$ cat src/rtl/fb_port_arbiter.sv
// fb_port_arbiter: two-port frame-buffer arbiter with round-robin bursts and a registered memory strobe.
// Define FB_ARB_FIXED_PRIO_EN to give requester 0 absolute priority instead.
module fb_port_arbiter #(
  parameter int ADDR_W    = 15,
  parameter int DATA_W    = 3,
  parameter int MAX_BURST = 4
) (
  input  logic              CLOCK_50,
  input  logic              resetn,
  input  logic              req0,
  input  logic              req1,
  input  logic              we0,
  input  logic              we1,
  input  logic [ADDR_W-1:0] addr0,
  input  logic [ADDR_W-1:0] addr1,
  input  logic [DATA_W-1:0] wdata0,
  input  logic [DATA_W-1:0] wdata1,
  output logic              gnt0,
  output logic              gnt1,
  output logic              rvalid0,
  output logic              rvalid1,
  output logic [DATA_W-1:0] rdata0,
  output logic [DATA_W-1:0] rdata1,
  output logic              mem_en,
  output logic              mem_we,
  output logic [ADDR_W-1:0] mem_addr,
  output logic [DATA_W-1:0] mem_wdata,
  input  logic [DATA_W-1:0] mem_rdata
);
  typedef enum logic [1:0] {IDLE, OWN0, OWN1} state_t;
  localparam logic [3:0] MAXB = 4'(MAX_BURST);
  state_t state_q, state_d, other;
  logic [3:0] cnt_q, cnt_d, cnt_inc;
  logic rr_q, rr_d;
  logic sel, xfer, hold_req, oth_req, we_sel;
  logic en_q, we_q, rd1_q, tag1_q, rd2_q, tag2_q, rv0_q, rv1_q;
  logic [ADDR_W-1:0] addr_q;
  logic [DATA_W-1:0] wdata_q, rdata_q;

  assign sel      = state_q == OWN1;
  assign hold_req = sel ? req1 : req0;
  assign oth_req  = sel ? req0 : req1;
  assign xfer     = state_q != IDLE && hold_req;
  assign we_sel   = sel ? we1 : we0;
  assign other    = sel ? OWN0 : OWN1;
  assign cnt_inc  = cnt_q == MAXB ? cnt_q : cnt_q + 4'd1;

  always_ff @(posedge CLOCK_50) begin
    if (!resetn) begin
      state_q <= IDLE;
      cnt_q   <= '0;
      rr_q    <= 1'b0;
    end else begin
      state_q <= state_d;
      cnt_q   <= cnt_d;
      rr_q    <= rr_d;
    end
  end

  // rr_q names the requester that wins the next contention seen from IDLE
  always_comb begin
    state_d = state_q;
`ifdef FB_ARB_FIXED_PRIO_EN
    if (state_q == IDLE)
      state_d = req0 ? OWN0 : req1 ? OWN1 : IDLE;
    else if (!hold_req)
      state_d = oth_req ? other : IDLE;
    else if (sel && req0)
      state_d = OWN0;
`else
    if (state_q == IDLE)
      state_d = (req0 && req1) ? (rr_q ? OWN1 : OWN0) : req0 ? OWN0 : req1 ? OWN1 : IDLE;
    else if (!hold_req)
      state_d = oth_req ? other : IDLE;
    else if (oth_req && cnt_inc == MAXB)
      state_d = other;
`endif
    cnt_d = state_d != state_q ? 4'd0 : xfer ? cnt_inc : cnt_q;
    rr_d  = state_q == OWN0 ? 1'b1 : state_q == OWN1 ? 1'b0 : rr_q;
  end

  always_comb begin
    gnt0 = state_q == OWN0;
    gnt1 = state_q == OWN1;
  end

  // read tags ride two stages so the return lines up with synchronous memory data
  always_ff @(posedge CLOCK_50) begin
    if (!resetn) begin
      en_q    <= 1'b0;
      we_q    <= 1'b0;
      addr_q  <= '0;
      wdata_q <= '0;
      rd1_q   <= 1'b0;
      tag1_q  <= 1'b0;
      rd2_q   <= 1'b0;
      tag2_q  <= 1'b0;
      rv0_q   <= 1'b0;
      rv1_q   <= 1'b0;
      rdata_q <= '0;
    end else begin
      en_q    <= xfer;
      we_q    <= xfer && we_sel;
      addr_q  <= xfer ? (sel ? addr1 : addr0) : addr_q;
      wdata_q <= xfer ? (sel ? wdata1 : wdata0) : wdata_q;
      rd1_q   <= xfer && !we_sel;
      tag1_q  <= sel;
      rd2_q   <= rd1_q;
      tag2_q  <= tag1_q;
      rv0_q   <= rd2_q && !tag2_q;
      rv1_q   <= rd2_q && tag2_q;
      rdata_q <= mem_rdata;
    end
  end

  assign mem_en    = en_q;
  assign mem_we    = we_q;
  assign mem_addr  = addr_q;
  assign mem_wdata = wdata_q;
  assign rvalid0   = rv0_q;
  assign rvalid1   = rv1_q;
  assign rdata0    = rdata_q;
  assign rdata1    = rdata_q;
endmodule

$ cat config.mk
export PLATFORM = asap7
export DESIGN_NAME = fb_port_arbiter
export DESIGN_NICKNAME = d
export VERILOG_FILES = /design/src/rtl/fb_port_arbiter.sv
export SDC_FILE = /design/constraint.sdc
export NUM_CORES = 1
export LEC_CHECK = 0
export ABC_AREA = 1
export BUFFER_PORTS_ARGS = -buffer_cell BUFx2_ASAP7_75t_R
export CAP_MARGIN = 0
export CORE_UTILIZATION = 45
export CORNER = TC
export DETAILED_ROUTE_END_ITERATION = 8
export MAX_ROUTING_LAYER = M5
export PLACE_DENSITY = 0.79
export SLEW_MARGIN = 40
export SYNTH_ARGS = -nofsm -noshare
export SYNTH_HDL_FRONTEND = slang
export SYNTH_SLANG_ARGS = --single-unit
export TNS_END_PERCENT = 20
$ cat constraint.sdc
# times in ps, capacitances in fF
create_clock -name CLOCK_50 -period 380 [get_ports CLOCK_50]
set_clock_uncertainty 15 [all_clocks]
set_input_delay 19 -clock CLOCK_50 [delete_from_list [all_inputs] [get_ports CLOCK_50]]
set_output_delay 19 -clock CLOCK_50 [all_outputs]
set_load 10 [all_outputs]
Yosys cells after proc, flatten, opt, wreduce, memory -nomap -nowiden
Index checks and enable logic that the tools add are counted.

word-level totals
  input bits = 45
  bits in registers = 36
  output and inout port bits = 30
  logic and storage cells = 51

cells by class
  bitwise logic cells = 1
  add/sub/neg operators = 1
  reduce and logical (&&, ||, !) cells = 13
  equal/unequal tests = 5
  multiplexer cells = 17

operators with widths
  cell                                                             count
  2-bit 2-to-1 mux                                                 9
  15-bit 2-to-1 mux                                                1
  4-bit by 3-bit == test with 1-bit output, second input constant  2
  1-bit logical AND                                                7
  1-bit 2-to-1 mux                                                 5
  4-bit by 1-bit adder with 4-bit output, second input constant    1
  4-bit 2-to-1 mux                                                 1
  2-bit nonzero test                                               2
  3-bit 2-to-1 mux                                                 1
  2-bit by 1-bit == test with 1-bit output, second input constant  1
  2-bit == test, second input constant                             1
  1-bit zero test                                                  2
  2-bit zero test                                                  1
  2-bit inequality test                                            1
  2-bit OR reduction                                               1
  1-bit inverter                                                   1

Depth between registers and ports, before layout
Gate-level depths: netlist (run 1).

  depth after elaboration = 9
  mapped depth = 11
  mapped depth without buffers = 10

Least setup slack after synthesis (run 1)
No wires, ideal clock.

  kind = register to register
  from = reg cnt_q[1]
  to = reg cnt_q[0]
  data required time = 343.8 ps
  library setup time = 21.2 ps
  setup slack = 101.5 ps
  stages on the path, launching flop included = 11
  arrival = 242.3 ps
  buffers on the path = 0
  period minus slack after synthesis = 278.5 ps
  path through = DFFHQNx1 -> NOR2x1 -> AOI21x1 -> INVx1 -> NOR2x1 -> NAND2x1 -> INVx1 -> OAI21x1 -> AOI21x1 -> NOR2x2 -> NOR3x1

between the ends
  word-level cells in the longest chain between the ends = 9
  elaborated cells on any way between the ends = 10
  those cells by class = add/sub: 1; eq/ne: 3; mux: 4; reduce/logical: 2

ends and longest elaborated chain
  element                                                                                                    line  text
  start: declaration                                                                                         33    logic [3:0] cnt_q, cnt_d, cnt_inc;
  start signal: assignment                                                                                   55    cnt_q <= cnt_d;
  4-bit by 1-bit adder with 4-bit output / 4-bit by 3-bit == test with 1-bit output (equally long branches)  46    assign cnt_inc = cnt_q == MAXB ? cnt_q : cnt_q + 4'd1;
  4-bit 2-to-1 mux *                                                                                         46
  4-bit by 3-bit == test with 1-bit output                                                                   75    else if (oth_req && cnt_inc == MAXB)
  1-bit logical AND                                                                                          75
  2-bit 2-to-1 mux                                                                                           75
  2-bit 2-to-1 mux                                                                                           73    else if (!hold_req)
  2-bit 2-to-1 mux                                                                                           71    if (state_q == IDLE)
  2-bit inequality test                                                                                      78    cnt_d = state_d != state_q ? 4'd0 : xfer ? cnt_inc : cnt_q;
  2-bit OR reduction (no source line)                                                                        n/a

Mark *: on every way between the ends. The rest lies on a longest branch, timed or not.
A chain may end at the register's enable or synchronous reset.

Worst setup path in the final report (run 1)
  from = reg state_q[1]
  to = reg cnt_q[2]

between the ends
  word-level cells in the longest chain between the ends = 8
  elaborated cells on any way between the ends = 14
  those cells by class = eq/ne: 2; mux: 7; reduce/logical: 5

ends and longest elaborated chain
  element                              line  text
  start: declaration                   32    state_t state_q, state_d, other;
  start signal: assignment             54    state_q <= state_d;
  2-bit == test                        40    assign sel = state_q == OWN1;
  1-bit 2-to-1 mux                     42    assign oth_req = sel ? req0 : req1;
  1-bit logical AND                    75
  2-bit 2-to-1 mux                     75
  2-bit 2-to-1 mux                     73
  2-bit 2-to-1 mux                     71
  2-bit inequality test                78
  2-bit OR reduction (no source line)  n/a

Parallel ways exist; a longest one is shown, timed or not.

==> results.txt, run 1 <==
- Sinks on Clock Net: 36
* Crit path largest cell delay: 94 ps
- Detailed placement finished with a half-perimeter wire length of 412.9 µm.
- Number of diodes added for antenna fixing: 0
- Global route hottest layer: M2
* Critical register-to-register path endpoint: cnt_q[2]
* # rows: 29
* Maximum fanout along the worst path: 24
* Clock tree from TritonCTS: built
* Net count of the mapped netlist: around 280
- DRC errors left: 0
- Largest net degree at the start of global routing: 30
* Total Negative Setup Slacks: 0 ps
* Number of buffers inserted for hold repair after clock tree synthesis: 30
- Cell chosen for the clock root: BUFx2_ASAP7_75t_R
- Post-CTS timing repair inserted 0 buffers for setup.
* Clk pin slew, worst setup/hold paths: roughly 31 ps
* Worst Setup Slack, final: roughly 32 ps
- STA classifies the critical path startpoint as a flop.
* Number of unique standard cell types used by synthesis: 21
- Number of instances in the placed design: roughly 360
- Crit Path Class: reg -> reg
- Hold Crit Class: in -> reg
* Worst Max-Slew Pin Slew: a little over 100 ps
- The congestion estimate from routability-driven global placement came to 0.5430.
- Reg2reg setup slack: around 32 ps
- Critical path's slowest cell: DFFHQNx1_ASAP7_75t_R
- For this run, the post-layout net count is roughly 380.
- Number of H-tree levels: 2
- The core region is 61.73 µm².
- Maximum clock frequency: between 2000 and 3000 MHz
- The worst register-to-register path has a depth of 9.
- The worst-case IR drop observed on VDD is 1.804 mV.
* Count of yosys warnings during synthesis: 1
- Unrepaired setup endpoints after global routing: no
* Die X: slightly below 10 µm
- Flip-flop and latch count after synthesis: 36
- Share of synthesized registers carrying an async set or reset: 0%
- Top_reg_cell synth: DFFHQNx1_ASAP7_75t_R
* Grt M2 use: 14.43%
* Pre-CTS setup slack: approximately 31 ps
- Dividing the detail-routed wire length by the instance count gives approximately 1.4 µm.
- DRT antenna net count: 0
* Worst-case headroom to the max-slew limit: between 60% and 70%
- After the first detailed-routing iteration, the DRC count stood at 40.
- Share of cells above drive strength 1: between 50% and 60%
* Top Ports: 75
- In this run the static leakage power is roughly 34 nW.
* Layout Area Growth over Synthesis: 31.23%
* Skew-Pair Late Insertion Delay: between 50 and 60 ps
- Max Transition Viols Final: 0
- M3 Use GR: between 10% and 20%
- Power density of the placed cells: between 7000 and 8000 nW/µm²
- Final std cells w/o fill: about 390
- Synthesized area: 28.39 µm²
- Routed Wire Length: ~550 µm
* Mean instance size in the synthesized netlist: ~0.12 µm²
* Vias in the first global route: 2,243
- The worst hold path begins at addr0[7].
- Routed vias: approximately 2,200
* Effective utilization at floorplan: a little under half
- The die is 9.942 µm tall.
* Number of buffers created by CTS: 5
* M4 Usage GRT: under 10%
- Ordered list of cells on the worst path: INVx5 -> NAND2x2 -> NAND2x2 -> AND3x4 -> INVx3 -> AOI21x1 -> NOR3x1 -> NOR2x2 -> NOR3x1
- In this run the critical register-to-register path is launched from state_q[1].
- Setup violators final: 0
- Synthesis produced 238 cells.
* GR Util All Layers: roughly a tenth
- The floorplan step defined a die boundary enclosing around 99 µm².
- Crit share post-route: roughly nine tenths
* Buffers on Ports: 74
- Using the TritonRoute via totals, the vias-per-cell ratio works out to approximately 5.5.
- The run finished with clean final reports.
- Number of instances on the worst hold path: 4
- Subtracting the final worst setup slack from the clock period gives between 300 and 400 ps.
* TritonRoute pass-1 iters: 4
- The clock passes through at most 2 buffers.
- CP Data Arrival Time: about 370 ps
- Hold EP: mem_addr[7]
* Required arrival time at the worst endpoint: 405 ps
- Sort of element at the end of the critical path: flop
- Post-CTS resize count: 0
- Maximum capacitance violations: 0
- Global-route wire length before repair: 949 µm
* GR Overflow Total: 0
* Sequential share of the synthesized area: around 37%
- Hold violation count in the final report: 0
through the flow:
step	power, W	hold slack (ps)	utilization [%]	area, µm²
3_5_place_dp	0.0002277	26.76	55.76	34.42
4_1_cts	0.0002908	3.724	60.34	37.25
3_3_place_gp	0.0002270	26.76	55.76	34.42
2_1_floorplan	0.0002102	10.05	-	28.39
5_1_grt	0.0002984	0.2655	60.34	37.25
6_report	0.0002895	5.664	60.34	37.25
state kept, by name (all words and copies together), names as in the netlist, 2 cells and up:
| name | cells |
|---|---|
| rdata0 | 3 |
| cnt_q | 4 |
| state_q | 2 |
| mem_addr | 15 |
| mem_wdata | 3 |
synthesized netlist by cell type (2+ instances only):
cell | instances | area [µm²]
BUFx2_ASAP7_75t_R | 14 | 1.021
INVx1_ASAP7_75t_R | 41 | 1.793
BUFx6f_ASAP7_75t_R | 2 | 0.2916
AND3x1_ASAP7_75t_R | 5 | 0.4374
AND2x2_ASAP7_75t_R | 25 | 2.187
AOI21x1_ASAP7_75t_R | 8 | 0.9331
NOR2x1_ASAP7_75t_R | 11 | 0.9623
OAI21x1_ASAP7_75t_R | 6 | 0.6998
NOR2x2_ASAP7_75t_R | 3 | 0.4374
AO21x1_ASAP7_75t_R | 21 | 1.837
XOR2x2_ASAP7_75t_R | 2 | 0.3208
NOR3x1_ASAP7_75t_R | 5 | 0.8019
INVx3_ASAP7_75t_R | 2 | 0.1458
NAND2x1_ASAP7_75t_R | 10 | 0.8748
NAND2x2_ASAP7_75t_R | 4 | 0.5832
OA21x2_ASAP7_75t_R | 39 | 3.980
DFFHQNx1_ASAP7_75t_R | 36 | 10.50
layer usage:
metal / wire length, µm / vias to the layer above
M7: 0 / -
M6: 0 / 0
M5: 37 / 0
M4: 59 / 43
M3: 253 / 101
M2: 199 / 1095
M1: - / 935
final cells by class:
type / instances / area, µm²
Fill cell: 345 / 24.48
Multi-Input combinational cell: 142 / 14.54
Sequential cell: 36 / 10.50
Timing Repair Buffer: 107 / 7.844
Inverter: 44 / 2.041
Tap cell: 58 / 1.691
Clock buffer: 7 / 0.6415
placed cells by master, fill, tap and decap left out, drive strengths merged, types with 2 or more instances in the layout:
cell type	instances
DFFHQN	36
AND3	6
AO21	21
OA21	39
OAI21	6
AND2	25
AOI21	8
BUF	114
NOR3	5
NOR2	14
INV	44
XOR2	2
NAND2	14
worst max-delay path by stage:
stage	from	to	slack, ps	cells past startpoint
finish	state_q[1]	cnt_q[2]	32	9
global route	state_q[1]	cnt_q[3]	15	9
CTS	state_q[1]	cnt_q[2]	32	9
detailed placement	state_q[1]	cnt_q[3]	31	9
global placement	state_q[1]	cnt_q[2]	36	9
floorplan	cnt_q[1]	cnt_q[0]	102	10
cells by family after synthesis:
group / count (synthesis) / synth area share (%)
compound gates: 75 / 26.66
xor+xnor: 3 / 1.695
buf+inv: 60 / 11.81
flops: 36 / 36.98
simple gates: 64 / 22.86
power breakdown:
part           switching, W  internal [W]  leakage (nW)
Clock             0.0000350     0.0000270         0.716
Combinational     0.0000596     0.0000418          24.8
Sequential       0.00000360      0.000123          8.03
Total             0.0000981      0.000191          33.6
worst max-delay path: cells and delay by family, from the launching register on:
| family | cells | cell delay [ps] |
|---|---|---|
| compound gates | 1 | 23 |
| buf+inv | 2 | 60 |
| flops | 1 | 94 |
| simple gates | 6 | 138 |
(Power assumes the default switching activity.)
==> run 2: changes to the inputs <==
--- a/config.mk
+++ b/config.mk
@@ -8,11 +8,11 @@
 export ABC_AREA = 1
 export BUFFER_PORTS_ARGS = -buffer_cell BUFx2_ASAP7_75t_R
 export CAP_MARGIN = 0
-export CORE_UTILIZATION = 45
+export CORE_UTILIZATION = 35
 export CORNER = TC
 export DETAILED_ROUTE_END_ITERATION = 8
 export MAX_ROUTING_LAYER = M5
-export PLACE_DENSITY = 0.79
+export PLACE_DENSITY = 0.66
 export SLEW_MARGIN = 40
 export SYNTH_ARGS = -nofsm -noshare
 export SYNTH_HDL_FRONTEND = slang
==> results.txt, run 2 (synthesis results as in run 1) <==
* Number of design-rule violations left by the first detailed-router iteration: 23 (-43%)
* Sum of routed wire segments on M2: 215 µm (+8.0%)
* Required arrival time at the worst endpoint: 402 ps (-3 ps)
* Crit path largest cell delay: 95 ps (about the same)
- The ratio of cells with drive above 1 in the final layout is 57.57% (+0.13 points).
* Power density of the placed cells: 7618 nW/µm² (-2.0%)
- Routed vias: 2,130 (-2.0%)
- Top Ports: 75 (unchanged)
- The largest net degree at the start of global routing came to 30 (unchanged).
- The x dimension of the die is 11.01 µm (+11%).
- Setup violators final: 0 (unchanged)
* Element type at the critical path start: flop
* Minimum clock period after layout: 365.3 ps (+17.24 ps)
- Vias in the first global route: 2,133 (-4.9%)
* Maximum clock frequency: 2738 MHz (-4.7%)
- Placer Congestion: 0.5524 (+1.7%)
- TritonCTS built the clock tree.
- Post-CTS resize count: 0 (unchanged)
- Leaving out fill and tap cells, the most frequent cells in the layout are 111 x BUFx2_ASAP7_75t_R, 41 x INVx1_ASAP7_75t_R, 39 x OA21x2_ASAP7_75t_R, 36 x DFFHQNx1_ASAP7_75t_R, 25 x AND2x2_ASAP7_75t_R.
- Routed wirelength normalized by instance count: 1.335 µm (-4.2%)
- Critical path's slowest cell: DFFHQNx1_ASAP7_75t_R
* Hold Crit Class: in -> reg
- The multi-input combinational cell area came to 14.54 µm² (unchanged).
* Effective utilization at floorplan: 35.54% (-10 points)
- Total Negative Setup Slacks: 0 ps (unchanged)
- The hold path depth is 4 (unchanged).
- The number of inserted filler cells in the final layout is 440 (+28%).
- Worst Max-Slew Pin Slew: 100.5 ps (-2.020 ps)
- Critical register-to-register path endpoint: cnt_q[2]
- The total track usage is 7.411% (-2.2 points).
* Sinks on Clock Net: 36 (unchanged)
- The depth of the most critical reg-to-reg path is 9 (unchanged).
- Crit share post-route: 96.12% (+4.5 points)
* Number of H-tree levels: 2 (unchanged)
- The number of pins exceeding their max-slew limit in the final report is 0 (unchanged).
* DRT antenna net count: 0 (unchanged)
* Wire length on M3: 238 µm (-5.9%)
* Crit Path Class: reg -> reg
- The critical path goes through INVx5 -> NAND2x2 -> NAND2x2 -> AND3x4 -> INVx3 -> AOI21x1 -> NOR3x1 -> NOR2x2 -> NOR3x1.
- The M4 layer wire length in the routed design was 53 µm (-10%).
- Largest voltage drop on the vdd net: 2.148 mV (+19%)
- GR Overflow Total: 0 (unchanged)
- CP Data Arrival Time: 387 ps (+14 ps)
- Clk pin slew, worst setup/hold paths: 33 ps (about the same)
- The clock latency at the later pin of the worst-skew pair came to 51 ps (about the same).
* Number of buffers created by CTS: 5 (unchanged)
- Placed wire-length estimate after detailed placement: 407.9 µm (-1.2%)
* Number of diodes added for antenna fixing: 0 (unchanged)
* TritonRoute pass-1 iters: 2 (-2)
- Setup repair after global routing left no endpoint under its margin.
* Status: finished clean
- Pre-CTS setup slack: 19.01 ps (-11.78 ps)
* Worst Setup Slack, final: 14.75 ps (-17.24 ps)
* Layout Area Growth over Synthesis: 32.00%
* Static leakage: 33.40 nW (-0.44%)
- The post-cts hold buffer count is 27 (-10%).
- Reg2reg setup slack: 15 ps (-17 ps)
- Number of nets in the layout: 381 (unchanged)
- DRC errors left: 0 (unchanged)
* DIE HEIGHT: 11.01 µm (+11%)
- The number of I/O port buffers was 74 (unchanged).
- The post-detailed-routing wire length is 538 µm (-2.0%).
- Global-route wire length before repair: 908 µm (-4.3%)
- The row count came to 33 (+14%).
- Startpoint of the tightest hold check path: addr0[3]
- Maximum capacitance violations: 0 (unchanged)
- The sequential cell area is 10.50 µm² (unchanged).
* Maximum fanout along the worst path: 24 (unchanged)
- Die Area: 121.1 µm² (+23%)
* Floorplan core area: 79.87 µm² (+29%)
- Hold violation count in the final report: 0 (unchanged)
- The worst setup path is captured at a flop.
- The path with the worst hold slack has its endpoint at mem_addr[3].
- The library cell used most frequently in the layout, excluding fill and tap cells, is BUFx2_ASAP7_75t_R.
* Via count normalized by instance count: 5.285 (-4.2%)
* Max FFs per register: 15 (unchanged)
- Worst-case headroom to the max-slew limit: 68.61% (+0.63 points)
- Post-CTS Setup Inserts: 0 (unchanged)
* Longest Clk Path Bufs: 2 (unchanged)
* Crit Reg-Reg Startpoint: state_q[1]
* Cell chosen for the clock root: BUFx2_ASAP7_75t_R
-- run 2: cell types whose count changed in the layout (fill, tap and decap cells not counted) --
cell,previous run,this run
BUFx4f_ASAP7_75t_R,0,1
BUFx10_ASAP7_75t_R,1,0
BUFx2_ASAP7_75t_R,110,111
-- run 2: cell type report --
class	instances	share of cell area, %
multi-input combinational	142	38.79
clock buffer	8	1.673
sequential	36	28.02
inverter	44	5.447
timing repair buffer	107	20.93
tap	66	5.136
-- run 2: power by group --
group          leakage [nW]  internal (W)  total [W]  switching [W]
sequential             8.03      0.000123   0.000126     0.00000342
combinational          24.8     0.0000418   0.000101      0.0000594
clock                 0.614     0.0000233  0.0000582      0.0000349
-- run 2: per-stage QoR --
step,total power (W),hold WS (ps),utilization (%),cell area [µm²],std cells
after floorplan,0.0002102,10.05,-,28.39,238
after global placement,0.0002273,26.75,43.39,34.66,365
after detailed placement,0.0002276,26.78,43.39,34.66,365
after CTS,0.0002870,0.6720,46.64,37.25,400
after global routing,0.0002943,2.044,46.91,37.47,403
final,0.0002854,5.245,46.91,37.47,403
-- run 2: routing by layer --
| layer | vias up | GRT usage [%] | part of all wire, % |
|---|---|---|---|
| M7 | - | - | 0 |
| M6 | 0 | - | 0 |
| M5 | 0 | 2.507 | 5.8 |
| M4 | 37 | 2.908 | 9.9 |
| M3 | 105 | 10.41 | 44 |
| M2 | 1052 | 12.22 | 40 |
| M1 | 936 | - | - |
-- run 2: worst max-delay path: cells and delay by family, from the launching register on --
kind / cells / cell delay, ps
DFF: 1 / 95
and+or+nand+nor: 6 / 149
AOI/OAI and AO/OA: 1 / 24
buffers and inverters: 2 / 58
-- run 2: worst max-delay path by stage --
stage	slack [ps]	end	from
final	15	cnt_q[2]	state_q[1]
after detailed placement	19	cnt_q[1]	state_q[1]
after global routing	2	cnt_q[2]	state_q[1]
after floorplan	102	cnt_q[0]	cnt_q[1]
after CTS	17	cnt_q[2]	state_q[1]
after global placement	22	cnt_q[2]	state_q[1]
==> run 3: changes to the inputs <==
--- a/config.mk
+++ b/config.mk
@@ -13,6 +13,7 @@
 export DETAILED_ROUTE_END_ITERATION = 8
 export MAX_ROUTING_LAYER = M5
 export PLACE_DENSITY = 0.66
+export SETUP_SLACK_MARGIN = 40.0
 export SLEW_MARGIN = 40
 export SYNTH_ARGS = -nofsm -noshare
 export SYNTH_HDL_FRONTEND = slang
==> results.txt, run 3 (synthesis results as in run 1) <==
* Status: finished clean
* TritonRoute pass-1 iters: 2 (unchanged)
- The flop-to-flop setup slack is 50 ps (+36 ps).
- Number of H-tree levels: 2 (unchanged)
- Setup violators final: 0 (unchanged)
- DRC errors left: 0 (unchanged)
* Clock tree from TritonCTS: built
- Tracing the worst setup path back leads to its startpoint at state_q[1].
* Share of cells above drive strength 1: 58.24% (+0.67 points)
- Vias in the first global route: 2,142 (+0.42%)
* DIE HEIGHT: 11.01 µm (unchanged)
* GR Overflow Total: 0 (unchanged)
* Routed wirelength normalized by instance count: 1.328 µm (-0.55%)
- The post-route antenna net violation count came to 0 (unchanged).
- The transition time of the tightest slew-check pin came to 100.5 ps (+0.07172 ps).
- The max capacitance violation total was 0 (unchanged).
- Fillcell total: 440 (unchanged)
- Static leakage: 34.18 nW (+2.3%)
- The maximum resistive drop on vdd is 2.129 mV (-0.85%).
* Hold Crit Class: in -> reg
- The worst setup path is of the reg -> reg kind.
* Routed Wire Length: 539 µm (+0.19%)
- Floorplan core area: 79.87 µm² (unchanged)
- The library cells used most frequently in the layout, excluding fill and tap cells, are 111 x BUFx2_ASAP7_75t_R, 41 x INVx1_ASAP7_75t_R, 39 x OA21x2_ASAP7_75t_R, 35 x DFFHQNx1_ASAP7_75t_R, 25 x AND2x2_ASAP7_75t_R.
* Number of design-rule violations left by the first detailed-router iteration: 24 (+4.3%)
- Crit share post-route: 86.78% (-9.3 points)
- The depth of the most critical reg-to-reg path came to 9 (unchanged).
* Maximum fanout along the worst path: 24 (unchanged)
* Max FFs per register: 15 (unchanged)
- Largest net degree at the start of global routing: 30 (unchanged)
* Clk pin slew, worst setup/hold paths: 32 ps (about the same)
- The die area was 121.1 µm² (unchanged).
- Skew-Pair Late Insertion Delay: 50 ps (about the same)
- STA classifies the critical path endpoint as a flop.
* Number of instances on the worst hold path: 4 (unchanged)
* Number of nets in the layout: 384 (+0.79%)
* Via count normalized by instance count: 5.320 (+0.66%)
- Total Negative Setup Slacks: 0 ps (unchanged)
* Die X: 11.01 µm (unchanged)
* GR Util All Layers: 7.471% (+0.060 points)
- Sinks on Clock Net: 36 (unchanged)
* Unrepaired setup endpoints after global routing: no
- Worst-case headroom to the max-slew limit: 68.58% (about the same)
- Number of buffers created by CTS: 5 (unchanged)
* Element type at the critical path start: flop
* Critical register-to-register path endpoint: cnt_q[2]
- Placer Congestion: 0.5524 (unchanged)
* Cell chosen for the clock root: BUFx2_ASAP7_75t_R
- The worst endpoint required time is 413 ps (+11 ps).
* Top Ports: 75 (unchanged)
- Global-route wire length before repair: 914 µm (+0.66%)
- Buffers on Ports: 74 (unchanged)
* Post-route worst hold slack: 5.814 ps (+0.5685 ps)
- Longest Clk Path Bufs: 2 (unchanged)
- The row count is 33 (unchanged).
- Placed wire-length estimate after detailed placement: 407.9 µm (unchanged)
* Maximum clock frequency: 3033 MHz (+11%)
- Hold violation count in the final report: 0 (unchanged)
* Effective utilization at floorplan: 35.54% (unchanged)
- Most common cell after layout, fill and taps aside: BUFx2_ASAP7_75t_R
* CP Data Arrival Time: 363 ps (-25 ps)
- Startpoint of the tightest hold check path: addr0[3]
- Max Transition Viols Final: 0 (unchanged)
- Number of diodes added for antenna fixing: 0 (unchanged)
- The number of vias after detailed routing came to 2,160 (+1.4%).
- The startpoint identified for the worst register-to-register timing path is state_q[1].
- Layout Area Growth over Synthesis: 33.28%
- The time the final worst path needs with I/O delays and setup was 329.7 ps (-35.51 ps).
- Following the worst setup path forward leads to its endpoint at cnt_q[2].
* Power density of the placed cells: 7578 nW/µm² (-0.52%)
-- run 3: area by class of cell --
| class | instances | area, µm² | share of cell area [%] |
|---|---|---|---|
| sequential | 36 | 10.51 | 27.78 |
| timing repair buffer | 110 | 8.165 | 21.58 |
| multi-input combinational | 142 | 14.54 | 38.42 |
| clock buffer | 8 | 0.6269 | 1.657 |
| tap | 66 | 1.925 | 5.087 |
| inverter | 44 | 2.070 | 5.472 |
-- run 3: worst max-delay path, cell delays in order (launching register included) --
cell                  delay [ps]
DFFHQNx2_ASAP7_75t_R          78
INVx5_ASAP7_75t_R             18
NAND2x2_ASAP7_75t_R           23
NAND2x2_ASAP7_75t_R           20
AND3x4_ASAP7_75t_R            51
INVx5_ASAP7_75t_R             26
AOI21x1_ASAP7_75t_R           27
NOR3x1_ASAP7_75t_R            22
NOR2x2_ASAP7_75t_R            23
NOR3x1_ASAP7_75t_R            15
-- run 3: report_power, final --
part           switching (W)  internal (W)
Sequential        0.00000309      0.000123
Clock              0.0000349     0.0000233
Combinational      0.0000601     0.0000427
Total              0.0000981      0.000189
-- run 3: metrics by stage --
step                worst slack, ps  util, %  cells  total power (W)  cell area, µm²
floorplan                     101.5        -    238        0.0002102           28.39
detailed placement            19.01    43.39    365        0.0002276           34.66
global placement              22.21    43.39    365        0.0002273           34.66
global route                  35.80    47.37    406        0.0002959           37.84
finish                        50.25    47.37    406        0.0002867           37.84
CTS                           44.12    47.06    403        0.0002881           37.59
-- run 3: repair_timing --
action | in CTS | in global routing
gates cloned | 0 | 0
hold endpoints to repair | 24 | 3
setup endpoints to repair | 4 | 4
setup buffers | 3 | 0
hold buffers | 27 | 3
resized for setup | 1 | 2
-- run 3: per-layer routing --
layer / part of all wire, % / vias to the layer above / routed length, µm / GRT usage [%]
M7: 0 / - / 0 / -
M6: 0 / 0 / 0 / -
M5: 5.8 / 0 / 31 / 2.507
M4: 10 / 37 / 54 / 2.908
M3: 44 / 111 / 239 / 10.51
M2: 40 / 1070 / 214 / 12.34
M1: - / 942 / - / -
-- run 3: worst min-delay path by stage --
stage	end	slack, ps
floorplan	rdata0[0]	10
global placement	rdata0[1]	27
detailed placement	rdata0[2]	27
CTS	rdata0[0]	0.7
global route	mem_addr[6]	2
finish	mem_addr[3]	6
